**config.mk**
```make
export PLATFORM = ihp-sg13g2
export DESIGN_NAME = axi4_m_wburst
export DESIGN_NICKNAME = d
export VERILOG_FILES = /design/src/rtl/axi4_m_wburst.sv
export SDC_FILE = /design/constraint.sdc
export NUM_CORES = 1
export LEC_CHECK = 0
export BUFFER_PORTS_ARGS = -buffer_cell sg13g2_buf_4
export CAP_MARGIN = 20
export CORE_UTILIZATION = 48
export CTS_CLUSTER_DIAMETER = 40
export DETAILED_ROUTE_END_ITERATION = 10
export PLACE_DENSITY_LB_ADDON = 0.12
export SLEW_MARGIN = 20
export SYNTH_ARGS = -nofsm -noshare
export SYNTH_HDL_FRONTEND = slang
export SYNTH_SLANG_ARGS = --single-unit
```
**constraint.sdc**
```tcl
create_clock -name i_clk -period 11.4 [get_ports i_clk]
set_clock_uncertainty 0.05 [all_clocks]
set_input_delay 3.42 -clock i_clk [delete_from_list [all_inputs] [get_ports i_clk]]
set_output_delay 3.42 -clock i_clk [all_outputs]
set_load 0.02 [all_outputs]
```
**src/rtl/axi4_m_wburst.sv**
```systemverilog
// axi4_m_wburst
// AXI4 write master for the QEMU PCIe bridge. Accepts burst commands and a
// separate beat stream, issues INCR bursts of up to 256 beats on independent
// AW and W channels with up to MAX_OUTS writes outstanding, and returns each
// B response on a registered response port.
//
// Ports
//   i_clk, i_rst              clock, asynchronous active-high reset
//   req_addr/len/size         burst command (start address, beats-1, size)
//   req_valid/req_ready       command handshake
//   dat_data/strb             write beat payload
//   dat_valid/dat_ready       beat handshake
//   rsp_valid/resp/ready      registered BRESP of each completed burst
//   err_4k                    one-cycle flag: accepted burst crosses 4KB
//   o_m_aw*/i_m_awready       AXI4 AW channel
//   o_m_w*/i_m_wready         AXI4 W channel (no WID)
//   i_m_b*/o_m_bready         AXI4 B channel (BID ignored)
module axi4_m_wburst #(
    parameter int unsigned TAGW     = 3,
    parameter int unsigned ADRW     = 32,
    parameter int unsigned DATW     = 256,
    parameter int unsigned STBW     = DATW / 8,
    parameter int unsigned MAX_OUTS = 4,
    parameter int unsigned AWID     = 0
) (
    input  logic            i_clk,
    input  logic            i_rst,

    input  logic [ADRW-1:0] req_addr,
    input  logic [7:0]      req_len,
    input  logic [2:0]      req_size,
    input  logic            req_valid,
    output logic            req_ready,

    input  logic [DATW-1:0] dat_data,
    input  logic [STBW-1:0] dat_strb,
    input  logic            dat_valid,
    output logic            dat_ready,

    output logic            rsp_valid,
    output logic [1:0]      rsp_resp,
    input  logic            rsp_ready,

    output logic            err_4k,

    output logic [TAGW-1:0] o_m_awid,
    output logic [ADRW-1:0] o_m_awaddr,
    output logic [7:0]      o_m_awlen,
    output logic [2:0]      o_m_awsize,
    output logic [1:0]      o_m_awburst,
    output logic            o_m_awlock,
    output logic [3:0]      o_m_awcache,
    output logic [2:0]      o_m_awprot,
    output logic [3:0]      o_m_awregion,
    output logic            o_m_awvalid,
    input  logic            i_m_awready,

    output logic [DATW-1:0] o_m_wdata,
    output logic [STBW-1:0] o_m_wstrb,
    output logic            o_m_wlast,
    output logic            o_m_wvalid,
    input  logic            i_m_wready,

    input  logic [TAGW-1:0] i_m_bid,
    input  logic [1:0]      i_m_bresp,
    input  logic            i_m_bvalid,
    output logic            o_m_bready
);

    localparam logic [2:0]  SZ_MAX = 3'($clog2(STBW));
    localparam int unsigned OCW    = $clog2(MAX_OUTS + 1);
    localparam int unsigned PW     = (MAX_OUTS > 1) ? $clog2(MAX_OUTS) : 1;

    typedef enum logic {
        W_IDLE,
        W_BURST
    } w_state_t;

    w_state_t         w_state;
    w_state_t         w_state_nxt;

    logic             accept;
    logic             b_hs;
    logic [2:0]       req_size_c;
    logic [16:0]      span_end;

    logic             r_awvalid;
    logic [ADRW-1:0]  r_awaddr;
    logic [7:0]       r_awlen;
    logic [2:0]       r_awsize;
    logic             r_err_4k;

    logic [OCW-1:0]   outs_cnt;

    logic [7:0]       lq_mem [MAX_OUTS];
    logic [PW-1:0]    lq_wp;
    logic [PW-1:0]    lq_rp;
    logic [OCW-1:0]   lq_cnt;
    logic             lq_pop;

    logic [7:0]       cur_len;
    logic [7:0]       beat_cnt;
    logic             w_load;

    logic [DATW-1:0]  r_wdata;
    logic [STBW-1:0]  r_wstrb;
    logic             r_wvalid;
    logic             r_wlast;

    logic             r_rsp_valid;
    logic [1:0]       r_rsp_resp;

    logic             unused_bid;

    function automatic logic [PW-1:0] ptr_inc(input logic [PW-1:0] p);
        if (p == PW'(MAX_OUTS - 1)) begin
            return '0;
        end
        return p + PW'(1);
    endfunction

    // ------------------------------------------------------------------
    // Command side
    // ------------------------------------------------------------------
    assign req_ready = ~r_awvalid & (outs_cnt < OCW'(MAX_OUTS));
    assign accept    = req_valid & req_ready;
    assign b_hs      = i_m_bvalid & o_m_bready;

    always_comb begin
        req_size_c = (req_size > SZ_MAX) ? SZ_MAX : req_size;
        // End offset of the burst within its 4KB page, using the size that
        // is actually issued on AW.
        span_end   = 17'(req_addr[11:0]) + ((17'(req_len) + 17'd1) << req_size_c);
    end

    always_ff @(posedge i_clk or posedge i_rst) begin
        if (i_rst) begin
            r_awvalid <= 1'b0;
            r_awaddr  <= '0;
            r_awlen   <= '0;
            r_awsize  <= '0;
            r_err_4k  <= 1'b0;
        end else begin
            r_err_4k <= accept & (span_end > 17'd4096);
            if (accept) begin
                r_awvalid <= 1'b1;
                r_awaddr  <= req_addr;
                r_awlen   <= req_len;
                r_awsize  <= req_size_c;
            end else if (i_m_awready) begin
                r_awvalid <= 1'b0;
            end
        end
    end

    always_ff @(posedge i_clk or posedge i_rst) begin
        if (i_rst) begin
            outs_cnt <= '0;
        end else begin
            case ({accept, b_hs})
                2'b10:   outs_cnt <= outs_cnt + OCW'(1);
                2'b01:   outs_cnt <= outs_cnt - OCW'(1);
                default: outs_cnt <= outs_cnt;
            endcase
        end
    end

    // ------------------------------------------------------------------
    // Burst length queue: one entry per accepted command. Its occupancy
    // never exceeds outs_cnt, so it cannot overflow.
    // ------------------------------------------------------------------
    always_ff @(posedge i_clk or posedge i_rst) begin
        if (i_rst) begin
            for (int unsigned i = 0; i < MAX_OUTS; i++) begin
                lq_mem[i] <= '0;
            end
            lq_wp  <= '0;
            lq_rp  <= '0;
            lq_cnt <= '0;
        end else begin
            if (accept) begin
                lq_mem[lq_wp] <= req_len;
                lq_wp         <= ptr_inc(lq_wp);
            end
            if (lq_pop) begin
                lq_rp <= ptr_inc(lq_rp);
            end
            case ({accept, lq_pop})
                2'b10:   lq_cnt <= lq_cnt + OCW'(1);
                2'b01:   lq_cnt <= lq_cnt - OCW'(1);
                default: lq_cnt <= lq_cnt;
            endcase
        end
    end

    // ------------------------------------------------------------------
    // W channel FSM
    // ------------------------------------------------------------------
    always_ff @(posedge i_clk or posedge i_rst) begin
        if (i_rst) begin
            w_state <= W_IDLE;
        end else begin
            w_state <= w_state_nxt;
        end
    end

    always_comb begin
        w_state_nxt = w_state;
        lq_pop      = 1'b0;
        dat_ready   = 1'b0;
        w_load      = 1'b0;
        case (w_state)
            W_IDLE: begin
                if (lq_cnt != '0) begin
                    lq_pop      = 1'b1;
                    w_state_nxt = W_BURST;
                end
            end
            W_BURST: begin
                // The single output register can take a beat when it is
                // empty or being drained this cycle.
                dat_ready = ~r_wvalid | i_m_wready;
                w_load    = dat_valid & dat_ready;
                if (w_load && (beat_cnt == cur_len)) begin
                    w_state_nxt = W_IDLE;
                end
            end
            default: begin
                w_state_nxt = W_IDLE;
            end
        endcase
    end

    always_ff @(posedge i_clk or posedge i_rst) begin
        if (i_rst) begin
            cur_len  <= '0;
            beat_cnt <= '0;
        end else if (lq_pop) begin
            cur_len  <= lq_mem[lq_rp];
            beat_cnt <= '0;
        end else if (w_load) begin
            beat_cnt <= beat_cnt + 8'd1;
        end
    end

    always_ff @(posedge i_clk or posedge i_rst) begin
        if (i_rst) begin
            r_wdata  <= '0;
            r_wstrb  <= '0;
            r_wvalid <= 1'b0;
            r_wlast  <= 1'b0;
        end else if (w_load) begin
            r_wdata  <= dat_data;
            r_wstrb  <= dat_strb;
            r_wvalid <= 1'b1;
            r_wlast  <= (beat_cnt == cur_len);
        end else if (i_m_wready) begin
            r_wvalid <= 1'b0;
            r_wlast  <= 1'b0;
        end
    end

    // ------------------------------------------------------------------
    // B channel / response port
    // ------------------------------------------------------------------
    assign o_m_bready = ~r_rsp_valid | rsp_ready;

    always_ff @(posedge i_clk or posedge i_rst) begin
        if (i_rst) begin
            r_rsp_valid <= 1'b0;
            r_rsp_resp  <= '0;
        end else if (b_hs) begin
            r_rsp_valid <= 1'b1;
            r_rsp_resp  <= i_m_bresp;
        end else if (rsp_ready) begin
            r_rsp_valid <= 1'b0;
        end
    end

    assign unused_bid = ^i_m_bid;

    // ------------------------------------------------------------------
    // Outputs
    // ------------------------------------------------------------------
    assign o_m_awid     = TAGW'(AWID);
    assign o_m_awaddr   = r_awaddr;
    assign o_m_awlen    = r_awlen;
    assign o_m_awsize   = r_awsize;
    assign o_m_awburst  = 2'b01;
    assign o_m_awlock   = 1'b0;
    assign o_m_awcache  = 4'b0011;
    assign o_m_awprot   = 3'b000;
    assign o_m_awregion = 4'b0000;
    assign o_m_awvalid  = r_awvalid;

    assign o_m_wdata    = r_wdata;
    assign o_m_wstrb    = r_wstrb;
    assign o_m_wlast    = r_wlast;
    assign o_m_wvalid   = r_wvalid;

    assign rsp_valid    = r_rsp_valid;
    assign rsp_resp     = r_rsp_resp;
    assign err_4k       = r_err_4k;

endmodule

```
Word-level counts from Yosys, hierarchy flattened
Index checks and enable logic that the tools add are counted.
{"block": "totals", "output_inout_bits": 358, "regBits": 397, "wordCells": 99}
{"block": "classes", "n_addsub": 9, "magnitude_cmp": 6, "mux": 32, "reduce_logical": 9, "n_eq_ne": 7, "shifts": 1, "bitwise_logic": 13}
{"cell": "$mux 8", "n": 5}
{"cell": "$bwmux 32", "n": 1}
{"cell": "$add 12x17->17", "n": 1}
{"cell": "$gt 17x13->1 const B", "n": 1}
{"cell": "$shl 9x3->17", "n": 1}
{"cell": "$bmux 8 s2", "n": 1}
{"cell": "$demux 8 s2", "n": 1}
{"cell": "$mux 1", "n": 16}
{"cell": "$pmux 3 s2", "n": 2}
{"cell": "$reduce_bool 2->1", "n": 6}
{"cell": "$add 8x1->9 const B", "n": 1}
{"cell": "$add 8x1->8 const B", "n": 1}
{"cell": "$eq 2x2->1 const B", "n": 4}
{"cell": "$eq 8x8->1", "n": 1}
{"cell": "$mux 2", "n": 4}
{"cell": "$add 3x1->3 const B", "n": 2}
{"cell": "$ge 3x3->1 const B", "n": 2}
{"cell": "$not 2->3", "n": 2}
{"cell": "$sub 3x1->3 const B", "n": 2}
{"cell": "$and 1x1->1", "n": 5}
{"cell": "$add 2x1->2 const B", "n": 2}
{"cell": "$eq 2x1->1 const B", "n": 2}
{"cell": "$not 1->1", "n": 4}
{"cell": "$gt 3x3->1 const B", "n": 1}
{"cell": "other kinds (7)", "n": 9}

Longest topological paths before layout
Gate-level depths: netlist of run 1.
{"block": "logic_depth", "depth_word": 6, "ltp_mapped": 17, "depth_no_buf": 12}

Least setup slack after synthesis of run 1
No wires, ideal clock.
{"block": "synth_path", "path_kind": "input to output", "from": "in i_m_wready", "to": "out dat_ready", "arrival_time_ns": 3.635, "n_path_buf": 0, "path_stages": 2, "required_time_ns": 7.930, "path_slack_ns": 4.295, "cell_sequence": "nand2b_1 > and2_1"}
{"block": "synth_via", "elab_chain_cells": 2}
{"item": "start, declared", "line": "62", "rtl": "input logic i_m_wready,"}
{"item": "$or 1x1->1", "line": "222", "rtl": "dat_ready = ~r_wvalid | i_m_wready;"}
{"item": "$mux 1", "line": "212", "rtl": "case (w_state)"}
{"item": "end, declared", "line": "38", "rtl": "output logic dat_ready,"}
No other way between the ends.

Worst setup path in the final report of run 1
Same ends and word-level chain as after synthesis.

==> results.md, run 1 <==
- The flow ran to the end, but the final reports show violations.
- The checks that failed: fanout limit.
- The post-layout utilization of the core is 74.1%.
- Along the worst hold path, the cell count comes to 1.
- The routed via count is 12448.
- The data arrival at the endpoint of the critical path is 3800 ps.
- The pin count of the biggest net entering global routing is 17.
- The total leakage power is 1560 nW.
- The via count of the first global-routing pass was 13394.
- The total I/O pin count is 702.
- The overall fraction of global-route tracks in use is 12.0%.
- Summed over all nets, the half-perimeter wirelength after detailed placement is 62.9 mm.
- The maximum ir drop on the vdd rail is 2.12 mV.
- The average cell area after synthesis is 25.1 sq um.
- At the pin with the least slew margin, the transition time is 717 ps.
- The count of fill cells added during filler insertion is 2379.
- Routability-driven placement finished with a final weighted congestion of 0.621.
- The global route total overflow is 0.
- The final instance count without filler cells is 2136.
- Relative to the synthesized area, the layout overhead comes to 51.6%.
- The first routing iteration left 657 violations.
- The number of H-tree levels is 4.
- The die is 288 um tall.
- The clock sink count is 397.
- The cell area power density is 119 nW/um^2.
- The final count of pins violating max slew came to 0.
- Setup repair after global routing left no endpoint under its margin.
- The yosys synthesis warning count is 1.
- The count of cell types in the netlist is 41.
- The final layout contains 2411 nets.
- The later-pin clock latency in the skew report is 410 ps.
- The die covers 83200 sq um.
- The path depth of the worst reg2reg path is 11.
- The worst hold path belongs to the class flip-flop to flip-flop.
- The number of design rule violations left after detail routing is 0.
- The tap cell count is 0.
- Summed over all instances, the cell type with the most area after synthesis is sg13g2_dfrbpq_1.
- The number of port buffers is 681.
- After floorplanning, the core was divided into 66 placement rows.
- The cell with the largest stage delay on the worst path is sg13g2_buf_4.
- Gates resized during post-CTS repair numbered 0.
- The register clock-pin slew on the reported worst setup and hold paths is 20 ps.
- The clock passes through at most 3 buffers.
- For this run, the leading register cell type out of synthesis is sg13g2_dfrbpq_1.
- The minimum period implied by the final worst setup slack is 7270 ps.
- Setup slack on the critical path of the routed design comes to 4130 ps.
- The max-fanout violation count is 1.
- Sequential elements use 63.1% of the synthesized area.
- The number of buffers inserted by hold repair at cts is 0.
- The hold violation count in the final report came to 0.
- In this run the remaining antenna-violating nets after routing total 0.
- The first global-routing pass estimated 113 mm of wire.
- The root buffer cell is sg13g2_buf_8.
- The worst setup path is of the input pin to primary output kind.
- The final layout contains routed wiring with a total length of 77.9 mm.
- The combined area of all synthesized cells is 30800 sq um.
- Once the floorplan was initialized, standard cells occupied 48.9% of the core.
- The number of antenna violations at the first check in global routing is 0.
- Yosys attributes the largest share of cell area to sg13g2_dfrbpq_1 63%, sg13g2_mux2_1 21%, sg13g2_o21ai_1 1.8%.
- After detailed routing, the average wire length per cell comes to 36.5 um.
- The number of setup buffers added after CTS is 0.
- The count of final setup violators is 0.
- After layout, the worst path uses 63.8% of the clock period.
- The startpoint type of the worst setup path is an input pin.
- The data required time at the worst endpoint is 7930 ps.
- Synthesis produced a netlist whose cell count is 1228.
- The most numerous cell type found on the critical path is sg13g2_buf_4.
- Sorting the synthesized cells by how often they occur yields 397 x sg13g2_dfrbpq_1, 350 x sg13g2_mux2_1, 74 x sg13g2_buf_1.
- The critical path goes through buf_4 > nand2b_1 > and2_1 > buf_4.
- Timing analysis after detailed placement gives a worst setup slack of 4130 ps.
- Among all cell types in the netlist, the one instantiated most often is sg13g2_dfrbpq_1.
- The area share of the largest cell type after synthesis is 63.1%.
- For this run, the top clock speed supported by timing is 138 MHz.
- In the routed layout, each cell is associated on average with a via count of 5.83.
- The number of maximum-capacitance violations is 0.
- On the final layout, the worst hold slack is 224 ps.
- Cells with a size suffix above 1 make up 40.0% of the layout.
- The number of antenna diodes in the final layout is 0.
- The worst setup path is captured at a primary output.
- The core region area is 63100 sq um.
- The first detailed-routing pass ran for 4 iterations.
- In this run, synthesis produced a sequential element count of 397.
- The floorplan step set the die width to 288 um.
- The relative slew slack is 71.4%.
- The CTS tree is built.
- The total CTS buffers is 100.
- The instance count after placement with tap cells included is 1965.
- The worst-path maximum fanout is 3.
- The final total negative setup slack is 0 ps.
- In this design, the stage delay of the slowest critical-path cell is 130 ps.
registers in the layout (all words and copies together) (netlist names), 3 cells and up:
name        flops
cur_len         8
lq_cnt          3
o_m_awaddr     32
o_m_awsize      3
outs_cnt        3
beat_cnt        8
o_m_wstrb      32
o_m_wdata     256
o_m_awlen       8
lq_mem         32
report_power, final:
group / switching, mW / internal [mW]
clock: 0.591 / 1.63
combinational: 0.424 / 0.509
sequential: 0.127 / 2.30
total: 1.14 / 4.43
cells in the final DEF (no fill, tap or decap), drive strengths merged, types with 13 or more instances in the layout:
master,n
nand2,64
dfrbpq,397
mux2,350
xor2,19
inv,60
nor3,19
xnor2,19
o21ai,62
tielo,14
buf,957
a221oi,13
a21oi,19
nor2,40
nand3,15
metrics by stage:
stage	instance area [sq um]	power (mW)
after floorplan	30900	2.93
after global placement	40700	3.35
after detailed placement	40700	3.36
after CTS	46700	5.59
after global routing	46700	5.73
final	46700	5.58
worst paths after layout:
| check | startpoint | end | slack [ps] |
|---|---|---|---|
| max | i_m_wready | dat_ready | 4130 |
| min | outs_cnt[2] | outs_cnt[2] | 220 |
| max reg2reg | w_state | o_m_wdata[213] | 8680 |
| min reg2reg | outs_cnt[2] | outs_cnt[2] | 220 |
| max in group asynchronous | i_rst | o_m_wdata[105] | 6590 |
| min in group asynchronous | i_rst | o_m_wdata[12] | 3250 |
layout make-up:
| cell class | instances | area [sq um] | share of cell area (%) |
|---|---|---|---|
| Clock buffer | 134 | 5770 | 12.4 |
| Clock inverter | 37 | 279 | 0.598 |
| Inverter | 23 | 131 | 0.280 |
| Multi-Input combinational cell | 705 | 10100 | 21.5 |
| Sequential cell | 397 | 19400 | 41.6 |
| Tie cell | 17 | 123 | 0.264 |
| Timing Repair Buffer | 823 | 10900 | 23.4 |
worst max-delay path, delay by kind of cell:
family / cells / cell delay, ps
simple gates: 2 / 190
buf+inv: 2 / 200
layer usage:
layer	wire length, um	global-route usage, %	part of all wire, %
Metal5	0	0	0
Metal4	1070	0.0871	1.4
Metal2	42300	29.9	54
Metal3	34600	19.0	44
cells by family (layout without fill, tap and decap cells):
| group | after synthesis | count (layout) | synth area share, % |
|---|---|---|---|
| flops | 397 | 397 | 63.1 |
| mux | 358 | 358 | 21.6 |
| simple gates | 198 | 198 | 5.58 |
| buf+inv | 124 | 1017 | 4.22 |
| compound gates | 111 | 111 | 3.69 |
| xor+xnor | 38 | 38 | 1.79 |
| other cells | 2 | 17 | 0.0471 |
Note: power is estimated with default switching activity, not from simulation.
==> inputs of run 2 (changes only) <==
clock period = 7.4 ns   (was 11.4 ns; I/O delays follow)
==> results.md, run 2 (synthesis gave the netlist of run 1 again) <==
- The maximum ir drop on the vdd rail is 5.35 mV.
- The total I/O pin count is 702.
- Relative to the synthesized area, the layout overhead comes to 48.7%.
- In the final layout, the share of cells above drive strength 1 is 39.4%.
- The first detailed-routing pass ran for 5 iterations.
- The core region area is 63100 sq um.
- The number of antenna violations at the first check in global routing came to 0.
- After legalization and detailed placement, the total HPWL measured 62.9 mm.
- Static timing analysis puts the maximum clock frequency at 205 MHz.
- The final antenna-violating net count is 0.
- The final total power is 8.14 mW.
- The data arrival at the endpoint of the critical path is 2610 ps.
- For the worst setup path, the data required time is 5130 ps.
- The number of buffers inserted by hold repair at cts is 0.
- The final count of pins violating max slew is 0.
- Entering global routing, the biggest net connects 17 pins.
- The clock sink count is 397.
- TritonCTS built the clock tree.
- For this run, the total global-route usage over all layers was measured as 11.8%.
- In this run, flip-flops and latches consume 45.8% of the power.
- The number of H-tree levels is 4.
- The class of the tightest hold or removal check is flip-flop to flip-flop.
- The most common cell type on the critical path is sg13g2_buf_4.
- The startpoint type of the worst setup path is an input pin.
- Max-cap violations in this run came to 0.
- The tap cell count is 0.
- The flow ran to the end, but the final reports show violations.
- The worst-path maximum fanout is 3.
- The cell area power density is 178 nW/um^2.
- The cell-internal power is 6.45 mW.
- The count of final setup violators is 0.
- The total leakage power is 1590 nW.
- The number of setup buffers added after CTS is 0.
- The final total negative setup slack is 0 ps.
- The fraction of power consumed by the clock network is 36.5%.
- The routed design has 77.1 mm of wire.
- The number of design rule violations left after detail routing is 0.
- The antenna diode count is 0.
- The initial utilization of the core area, before any placement, comes to 48.9%.
- Clock-pin slew was measured on the worst setup and hold paths at 20 ps.
- The clock period could shrink to 4880 ps.
- The final reports fail on fanout limit.
- The first-pass GRT wire length is 111 mm.
- The setup slack at placement is 2530 ps.
- After detailed routing, the Metal4 layer carries 1.38 mm of wire.
- Across all setup checks in the final design, the least slack found is 2520 ps.
- Port buffering added 681 buffers.
- At the pin with the least slew margin, the transition time is 836 ps.
- The post-detailed-route via-to-cell ratio is 5.87.
- The critical path is of the input pin to primary output type.
- The delay of the slowest cell on the worst path is 120 ps.
- The die boundary height is 288 um.
- The total overflow left after global routing is 0.
- The setup slack on the worst flop-to-flop path is 5200 ps.
- Final hold analysis gives a worst-case slack of 231 ps.
- The tree is rooted in a sg13g2_buf_8.
- The max-fanout violation count was 1.
- The congestion estimate from routability-driven global placement came to 0.614.
- The row count is 66.
- The library cell used most frequently in the layout, excluding fill and tap cells, is sg13g2_buf_4.
- Summing over every cut layer, the via total after detailed routing is 12424.
- The clock reaches the later pin of the worst-skew pair after 400 ps.
- After layout, the worst path uses 65.9% of the clock period.
- In the layout the commonest cells are 681 x sg13g2_buf_4, 397 x sg13g2_dfrbpq_1, 350 x sg13g2_mux2_1.
- Traced cell by cell, the critical path runs through buf_4 > nand2b_1 > and2_1 > buf_4.
- Together, buffers and inverters on the worst path number 2.
- The combinational power share is 17.7%.
- The number of flip-flops in the largest register is 256.
- After the first detailed-routing iteration, the DRC count stood at 638.
- The total CTS buffers is 92.
- The number of nets in the finished design is 2403.
- The worst setup path is captured at a primary output.
- The post-layout utilization of the core is 72.7%.
- From left edge to right edge, the die measures 288 um.
- The routed wire length per instance is 36.4 um.
- In this run the top signal layer used is Metal5.
- The largest individual stage delay along the critical path comes from the cell sg13g2_and2_1.
- The placement-stage cell area is 40700 sq um.
- The switching power is 1.69 mW.
- Gates resized during post-CTS repair numbered 0.
- The via count of the first global-routing pass was 13237.
- Setup repair after global routing left no endpoint under its margin.
- The instance count after placement with tap cells included is 1965.
- With fillers left out, the area of the finished cells amounts to 45900 sq um.
- Of the total power, the share spent switching nets is 20.8%.
- The final instance count without filler cells is 2118.
- In the final routing, the length of wire on Metal2 measures 41.9 mm.
- The worst pin sits at a relative slew slack of 66.7%.
- The largest buffer count on any clock path is 3.
- The hold violation count in the final report is 0.
- The die area is 83200 sq um.
- Grouping stages by cell kind, the critical path spends the most delay in buffers and inverters.
- Detailed routing placed a total of 33.7 mm of wire on Metal3.
==> run 2: cell count changes in the layout (fill, tap and decap cells not counted), sizes merged <==
| cell | change |
|---|---|
| buf | -20 |
| inv | +2 |
==> run 2: power groups by stage <==
stage	combinational (mW)	clock [mW]	sequential, mW
6_report	1.44	2.97	3.73
2_1_floorplan	0.534	0	3.94
3_3_place_gp	1.42	0	3.73
5_1_grt	1.53	3.08	3.77
3_5_place_dp	1.44	0	3.75
4_1_cts	1.45	2.98	3.73
==> run 2: worst reg2reg max path: stages (launching register included) <==
cell and delay (ps):
sg13g2_dfrbpq_1 220, sg13g2_and2_1 140, sg13g2_and2_1 210, sg13g2_buf_1 220
sg13g2_buf_1 180, sg13g2_buf_1 190, sg13g2_buf_1 250, sg13g2_buf_1 180
sg13g2_buf_1 240, sg13g2_mux2_1 210
==> run 2: cell type report <==
class | instances | area, sq um
flip-flops and latches | 397 | 19400
fillers | 2459 | 17300
repair buffers | 823 | 10900
multi-input cells | 705 | 10100
clock buffers | 114 | 4890
clock inverters | 39 | 279
inverters | 23 | 132
tie cells | 17 | 123
==> run 2: layer usage <==
layer | vias to the layer above | GRT usage [%]
Metal3 | 186 | 18.4
Metal2 | 5885 | 29.5
Metal4 | 2 | 0.174
Metal1 | 6351 | -
Metal5 | - | 0.0573
==> run 2: path summary, 6_finish.rpt <==
| path | startpoint | end | depth (start not counted) |
|---|---|---|---|
| max in group asynchronous | i_rst | o_m_wdata[249] | 8 |
| min | outs_cnt[2] | outs_cnt[2] | 1 |
| max reg2reg | w_state | o_m_wdata[105] | 9 |
| min reg2reg | outs_cnt[2] | outs_cnt[2] | 1 |
| min in group asynchronous | i_rst | o_m_awaddr[24] | 2 |
| max | i_m_wready | dat_ready | 4 |
